[src/rtl/pc_fetch_ctrl.sv]
// pc_fetch_ctrl: program counter and fetch controller over an imem req/ack handshake,
// with held branch redirects and a parking misaligned-fetch exception.
module pc_fetch_ctrl #(
    parameter int                ADDR_W     = 32,
    parameter logic [ADDR_W-1:0] RESET_VEC  = ADDR_W'(32'h8000_0000),
    parameter int                INSN_BYTES = 4,
    parameter int                STALL_W    = 6
) (
    input  logic               clk,
    input  logic               rst,
    input  logic [STALL_W-1:0] stall_i,
    input  logic               flush_i,
    input  logic [ADDR_W-1:0]  flush_addr_i,
    input  logic               branch_en_i,
    input  logic [ADDR_W-1:0]  branch_addr_i,
    output logic               imem_req_o,
    output logic [ADDR_W-1:0]  imem_addr_o,
    input  logic               imem_ack_i,
    output logic [ADDR_W-1:0]  pc_o,
    output logic [ADDR_W-1:0]  fetch_pc_o,
    output logic               fetch_valid_o,
    output logic [31:0]        exc_type_o,
    output logic               pause_req_o
);
    typedef enum logic [1:0] {BOOT, FETCH, ERR} state_t;
    localparam logic [ADDR_W-1:0] ALIGN_MASK = ADDR_W'(INSN_BYTES - 1);
    localparam logic [ADDR_W-1:0] INC        = ADDR_W'(INSN_BYTES);
    state_t            state, state_nx;
    logic              pend, misaligned, advance, unused_stall;
    logic [ADDR_W-1:0] pend_addr, next_pc;
    // Mask is zero for single-byte instructions, so misaligned is constant 0 there.
    assign misaligned   = |(pc_o & ALIGN_MASK);
    assign imem_req_o   = state == FETCH && !misaligned && !stall_i[0] && !flush_i;
    assign imem_addr_o  = pc_o;
    assign advance      = imem_req_o && imem_ack_i;
    assign next_pc      = branch_en_i ? branch_addr_i : pend ? pend_addr : pc_o + INC;
    assign exc_type_o   = {misaligned, 31'b0};
    assign pause_req_o  = misaligned;
    assign unused_stall = ^stall_i;
    always_comb begin
        state_nx = state;
        state_nx = flush_i ? FETCH :
                   state == BOOT ? FETCH :
                   (state == FETCH && misaligned) ? ERR : state;
    end
    always_ff @(posedge clk) begin
        if (rst) state <= BOOT;
        else     state <= state_nx;
    end
    // A redirect seen while no fetch completes is parked until the next advance.
    always_ff @(posedge clk) begin
        if (rst) begin
            pc_o          <= RESET_VEC;
            fetch_pc_o    <= '0;
            fetch_valid_o <= 1'b0;
            pend          <= 1'b0;
            pend_addr     <= '0;
        end else begin
            fetch_valid_o <= advance;
            if (flush_i) begin
                pc_o <= flush_addr_i;
                pend <= 1'b0;
            end else if (advance) begin
                pc_o       <= next_pc;
                fetch_pc_o <= pc_o;
                pend       <= 1'b0;
            end else if (branch_en_i && state != ERR) begin
                pend      <= 1'b1;
                pend_addr <= branch_addr_i;
            end
        end
    end
endmodule

[config.mk]
export PLATFORM = ihp-sg13g2
export DESIGN_NAME = pc_fetch_ctrl
export DESIGN_NICKNAME = d
export VERILOG_FILES = /design/src/rtl/pc_fetch_ctrl.sv
export SDC_FILE = /design/constraint.sdc
export NUM_CORES = 1
export LEC_CHECK = 0
export ABC_AREA = 1
export BUFFER_PORTS_ARGS = -buffer_cell sg13g2_buf_2
export CAP_MARGIN = 20
export CORE_ASPECT_RATIO = 1.2
export CORE_UTILIZATION = 52
export CTS_CLUSTER_DIAMETER = 200
export CTS_CLUSTER_SIZE = 4
export DETAILED_ROUTE_END_ITERATION = 10
export GPL_ROUTABILITY_DRIVEN = 0
export PLACE_DENSITY = 0.8
export RECOVER_POWER = 25
export SYNTH_ARGS = -nofsm -noshare
export SYNTH_HDL_FRONTEND = slang
export SYNTH_SLANG_ARGS = --single-unit
[constraint.sdc]
create_clock -name clk -period 2.49 [get_ports clk]
set_input_delay 0.249 -clock clk [delete_from_list [all_inputs] [get_ports clk]]
set_output_delay 0.249 -clock clk [all_outputs]
set_load 0.05 [all_outputs]
==> results.txt, run 1 <==
Outcome -> finished with violations
Failing checks -> fanout limit
Chip width -> 161.7 um
Hold path start -> rst
Slew @ Worst Pin -> 0.3878 ns
Final setup TNS -> 0 ns
Tightest Hold Check Type -> primary input to flop
I/O pin count -> 206
Area delta synth->final -> 28.79%
Min-Delay Path Depth -> 2
Critical path class -> flop to flop
Antenna violations before repair -> 0
Mapped Avg Cell Area -> 14.39 um2
Area leader, netlist -> dfrbpq_1
Lkg Pwr -> 418.9 nW
N_diodes -> 0
Slew HR -> 0.8453
Antenna-violating nets left -> 0
Hold path endpoint -> imem_addr_o[6]$_SDFFE_PP0P_
Initial Util -> 0.5381
Top FF cell, synth -> dfrbpq_1
Cell Rows -> 39
Synth top area cells -> dfrbpq_1 49%, o21ai_1 9.6%, a21oi_1 8.9%
First drt pass iteration count -> 4
Fin. Hold Viols -> 0
Skew-Pair Late Insertion Delay -> 0.30 ns
WL Metal2 -> 12.82 mm
Max-fanout violation count -> 1
Reg2reg end -> imem_addr_o[28]$_SDFFE_PP0P_
Cells along the critical path -> nand2_2 -> nor3_2 -> nand4_1 -> nor3_2 -> nand4_1 -> buf_2 -> nor3_2 -> nand4_1 -> buf_2 -> nor3_2 -> nand4_1 -> buf_4 -> nor3_2 -> buf_1 -> nand2_1 -> nand2_1 -> nand3_1 -> a221oi_1
Wire per inst -> 23.87 um
Worst Setup End Kind -> flop
Setup-failing EPs final -> 0
# DRC -> 0
Nets -> 1,060
Clock period minus worst slack -> 2.416 ns
Hold-fix buffers at CTS -> 0
Via count -> 5,449
CTS clk-pin slew, worst paths -> 0.03 ns
Worst-path fanout max -> 5
WL final -> 23.76 mm
Sequential fraction of the synthesis area -> 0.4892
Core area -> 18,610 um2
Yosys synthesis warning count -> 1
Critical path's most frequent cell -> nor3_2
First-pass GRT wire length -> 35.68 mm
Vias in the first global route -> 5,344
Top-count cell post-synth -> o21ai_1
CP Launch Point -> imem_addr_o[3]$_SDFFE_PP0P_
Routed wl Metal3 -> 10.07 mm
List of most frequent post-synthesis cells -> 106 x o21ai_1, 101 x buf_1, 100 x dfrbpq_1
Distinct cells, synth -> 27
Cells after synthesis -> 696
Clk Tree Root Cell -> buf_8
Post-synth top area share -> 0.4892
Largest net degree at the start of global routing -> 17
Period Utilization, post-route -> 0.9701
Share of layout cells above drive strength 1 -> 0.1558
Reg2Reg Depth -> 18
GRT overflow -> 0
Metal4 routed WL -> 848 um
# Taps -> 0
Max incr delay on CP -> 0.19 ns
Max Freq -> 414.0 MHz
Area of the mapped netlist -> 10,010 um2
Clock Skews -> 0.005411 ns
H-tree levels -> 4
Iter 0 DRT Violations -> 269
Startpoint Class -> flop
Clk sinks -> 100
Vias per cell -> 5.476
Reg-to-Reg Start -> imem_addr_o[3]$_SDFFE_PP0P_
GRT Total Usage -> 0.1041
PD cells -> 338.1 nW/um2
HPWL Detailed -> 19.19 mm
PortBufs -> 169
Core Util, Final -> 0.6930
Maximum clock insertion buffer count -> 2
Crit path DAT -> 2.57 ns
Max cap viols -> 0
Synth Register Bits -> 100
Number of fill cells -> 968
Die area -> 30,240 um2
Crit path required time -> 2.64 ns
CTS tree -> built
Overall die height -> 187.0 um
Num CTS Buffers -> 17
VDD IR max -> 10.25 mV
Pins over their slew limit -> 0
Worst R2R Setup Slack -> 0.07 ns
Slowest cell on crit path -> dfrbpq_1
## worst max path at each step
stage                                         endpoint  slack (ns)  cells past startpoint
after floorplan           imem_addr_o[31]$_SDFFE_PP1P_        0.08                     17
after global placement    imem_addr_o[31]$_SDFFE_PP1P_        0.12                     17
after detailed placement  imem_addr_o[31]$_SDFFE_PP1P_      -0.009                     17
after CTS                 imem_addr_o[31]$_SDFFE_PP1P_        0.04                     18
after global routing      imem_addr_o[28]$_SDFFE_PP0P_       -0.06                     18
final                     imem_addr_o[28]$_SDFFE_PP0P_        0.07                     18
## final cells by class
| cell class | count | area [um2] | share of cell area |
|---|---|---|---|
| clock buffer | 17 | 749.3 | 0.05810 |
| multi-input combinational | 396 | 3696 | 0.2866 |
| clock inverter | 12 | 65.32 | 0.005065 |
| timing repair buffer | 250 | 2048 | 0.1588 |
| sequential | 100 | 4899 | 0.3799 |
| tie | 131 | 950.7 | 0.07372 |
| inverter | 89 | 488.1 | 0.03784 |
## metrics by stage
step / power (W) / cell area (um2) / setup slack [ns] / hold WS (ns) / std cells
after floorplan: 0.002761 / 10950 / 0.08218 / 0.2654 / 825
after CTS: 0.004382 / 12890 / 0.04434 / 0.1250 / 982
after global placement: 0.002908 / 12060 / 0.1203 / 0.2748 / 952
after detailed placement: 0.002917 / 12060 / -0.009102 / 0.2805 / 952
final: 0.004361 / 12900 / 0.07438 / 0.1283 / 995
after global routing: 0.004500 / 12900 / -0.05733 / 0.1225 / 995
## placed cells by master, fill, tap and decap left out, types with 2 or more instances in the layout
master      n
a21o_1      4
a21oi_1    98
a221oi_1   22
a22oi_1    15
and3_1      5
buf_1     124
buf_16     16
buf_2     125
dfrbpq_1  100
inv_1      99
inv_2       2
nand2_1    58
nand2_2     4
nand2b_1    9
nand3_1    30
nand4_1     7
nor2_1     24
nor3_1      3
nor3_2      5
nor4_1      3
o21ai_1   106
tiehi     100
tielo      31
## repair_timing
action                     in CTS  in global routing
pin swaps                       0                  6
setup endpoints to repair       1                  7
setup buffers                   1                 13
resized for setup               0                  1
## worst max-delay path: cells and delay by family (launching register included)
kind / cells / cell delay, ns
buffers and inverters: 4 / 0.44
AOI/OAI and AO/OA: 1 / 0.15
and+or+nand+nor: 13 / 1.50
DFF: 1 / 0.19
## layer usage
layer	track usage	part of all wire
Metal2	0.2725	0.54
Metal3	0.1566	0.42
Metal4	0.001984	0.036
Metal5	0	0.0010
## logic make-up after synthesis
kind of cell | count (synthesis) | share of synthesized area
AOI/OAI and AO/OA | 245 | 0.2380
buffers and inverters | 198 | 0.1403
DFF | 100 | 0.4892
muxes | 1 | 0.001812
other | 2 | 0.001450
and+or+nand+nor | 150 | 0.1292
## registers in the layout, summed over array words and instances, names as in the netlist
signal,count
state,2
pend,1
pend_addr,32
fetch_pc_o,32
fetch_valid_o,1
imem_addr_o,32
## power by group
group	switching [W]	internal, W
sequential	0.0000442	0.00228
clock	0.000486	0.000976
combinational	0.000423	0.000148
Power figures use the tool's default switching activity.
==> run 2: changes to the inputs <==
Settings changed: CORE_UTILIZATION 52 to 56, PLACE_DENSITY 0.8 to 0.86.
Clock period 2.49 ns to 2.9 ns, I/O delays scaled along.
==> run 2 against run 1 <==
The run still ends with fanout limit unresolved. Wire length increased by 1.1%. Critical path depth is the same. Sequential power is 14% lower. Utilization up 4.1 points. Die area shrank 5.7%. Non-clock buffer count shrank 11.
==> results.txt, run 2 (synthesis results as in run 1) <==
Internal power -> 0.002924 W
Slew @ Worst Pin -> 0.3320 ns
Skew-Pair Late Insertion Delay -> 0.30 ns
Critical path class -> flop to flop
# Taps -> 0
Switching share of power -> 0.2203
Post-route cell area -> 12,810 um2
Reg2Reg Depth -> 18
H-tree levels -> 4
Iter 0 DRT Violations -> 291
Nets -> 1,049
Crit path required time -> 3.07 ns
Period Utilization, post-route -> 0.9133
CP Launch Point -> imem_addr_o[2]$_SDFFE_PP0P_
GRT Total Usage -> 0.1107
Crit path DAT -> 2.82 ns
Setup-failing EPs final -> 0
CTS clk-pin slew, worst paths -> 0.03 ns
N_diodes -> 0
Commonest non-fill, non-tap cell in the layout -> buf_2
Largest net degree at the start of global routing -> 17
Outcome -> finished with violations
Antenna-violating nets left -> 0
Slew HR -> 0.8676
Clock period minus worst slack -> 2.649 ns
Chip width -> 157.1 um
RSZ-0062 raised after global routing -> no
Failing checks -> fanout limit
Clock network fraction of total power -> 0.336
Worst Setup End Kind -> flop
Worst R2R Setup Slack -> 0.25 ns
Routed wl Metal3 -> 10.60 mm
# DRC -> 0
I/O pin count -> 206
Hold-fix buffers at CTS -> 0
Reg2reg end -> imem_addr_o[31]$_SDFFE_PP1P_
Via count -> 5,369
Critical path's most frequent cell -> nor3_2
Clk sinks -> 100
Max cap viols -> 0
Overall die height -> 181.5 um
Clk Tree Root Cell -> buf_8
CTS tree -> built
Most frequent cells in the layout -> 120 x buf_2, 118 x buf_1, 106 x o21ai_1
Slowest cell on crit path -> nand4_1
Vias per cell -> 5.456
PortBufs -> 169
Gate power share -> 0.130
Core Util, Final -> 0.7345
Die area -> 28,510 um2
PD cells -> 292.8 nW/um2
Cells along the critical path -> nand2_2 -> nor3_2 -> nand4_1 -> nor3_2 -> nand4_1 -> nor3_2 -> nand4_1 -> nor3_2 -> nand4_1 -> buf_4 -> nor3_2 -> nand3_1 -> nand2_1 -> nand2_1 -> nand2_2 -> nand2_2 -> nand2_2 -> nand3_1
Worst-path fanout max -> 7
Wire per inst -> 24.40 um
First-pass GRT wire length -> 35.95 mm
Max Freq -> 377.6 MHz
P_sw -> 0.0008264 W
Metal4 routed WL -> 918 um
Vias in the first global route -> 5,380
First drt pass iteration count -> 4
Startpoint Class -> flop
VDD IR max -> 4.612 mV
HPWL Detailed -> 19.42 mm
CTS-repair resized insts -> 0
Maximum clock insertion buffer count -> 2
Num CTS Buffers -> 17
WL final -> 24.01 mm
Sequential share of power -> 0.534
Share of layout cells above drive strength 1 -> 0.1524
Core area -> 17,440 um2
Pins over their slew limit -> 0
Antenna violations before repair -> 0
Lkg Pwr -> 354.6 nW
WL Metal2 -> 12.50 mm
Final setup TNS -> 0 ns
Initial Util -> 0.5741
Max-fanout violation count -> 1
Max incr delay on CP -> 0.27 ns
Reg-to-Reg Start -> imem_addr_o[2]$_SDFFE_PP0P_
GRT overflow -> 0
Clock Skews -> 0.006117 ns
Placed inst area -> 12,050 um2
Crit path capture -> imem_addr_o[31]$_SDFFE_PP1P_
Area delta synth->final -> 27.94%
Fin. Hold Viols -> 0
Tightest Hold Check Type -> primary input to flop
Cell Rows -> 38
## run 2: power groups by stage
| stage | Combinational [W] | Clock, W | Sequential, W |
|---|---|---|---|
| floorplan | 0.000291 | 0 | 0.00208 |
| finish | 0.000488 | 0.00126 | 0.00200 |
| CTS | 0.000488 | 0.00127 | 0.00200 |
| detailed placement | 0.000486 | 0 | 0.00202 |
| global route | 0.000526 | 0.00132 | 0.00201 |
| global placement | 0.000479 | 0 | 0.00201 |
## run 2: metrics by stage
step	instances	worst slack [ns]	power [W]	hold slack (ns)
after floorplan	825	0.4922	0.002370	0.2654
after global placement	951	0.3498	0.002494	0.2740
after detailed placement	951	0.2170	0.002504	0.2782
after CTS	980	0.1355	0.003756	0.1797
after global routing	984	0.05895	0.003853	0.1811
final	984	0.2515	0.003751	0.1944
## run 2: worst max-delay path, delay by kind of cell (launching register included)
family                 cells  cell delay, ns
flip-flops                 1            0.26
AND/OR/NAND/NOR           17            2.13
buffers and inverters      1            0.12
## run 2: cell type report
cell class                 count  area, um2
inverter                      89      491.7
sequential                   100       4899
tie                          131      950.7
clock inverter                12      65.32
timing repair buffer         239       1960
fill                         866       4632
clock buffer                  17      749.3
multi-input combinational    396       3696
## run 2: worst min-delay path by stage
stage | end | from | slack (ns) | depth (start not counted)
2_1_floorplan | pend_addr[19]$_SDFFE_PP0P_ | pend_addr[19]$_SDFFE_PP0P_ | 0.27 | 2
3_3_place_gp | fetch_pc_o[1]$_SDFFE_PP0P_ | fetch_pc_o[1]$_SDFFE_PP0P_ | 0.27 | 1
4_1_cts | imem_addr_o[13]$_SDFFE_PP0P_ | rst | 0.18 | 2
6_report | imem_addr_o[6]$_SDFFE_PP0P_ | rst | 0.19 | 2
5_1_grt | imem_addr_o[13]$_SDFFE_PP0P_ | flush_addr_i[13] | 0.18 | 3
3_5_place_dp | fetch_pc_o[7]$_SDFFE_PP0P_ | fetch_pc_o[7]$_SDFFE_PP0P_ | 0.28 | 2
## run 2: routing by layer
metal | vias to the layer above | part of all wire | GRT usage
Metal5 | - | 0 | 0
Metal4 | 0 | 0.038 | 0.001390
Metal3 | 146 | 0.44 | 0.1753
Metal2 | 2407 | 0.52 | 0.2751
Metal1 | 2816 | - | -
## run 2: what timing repair did
item | CTS | global route
endpoints found under the setup margin | 0 | 7
hold endpoints to repair | 0 | 0
setup buffers | 0 | 4
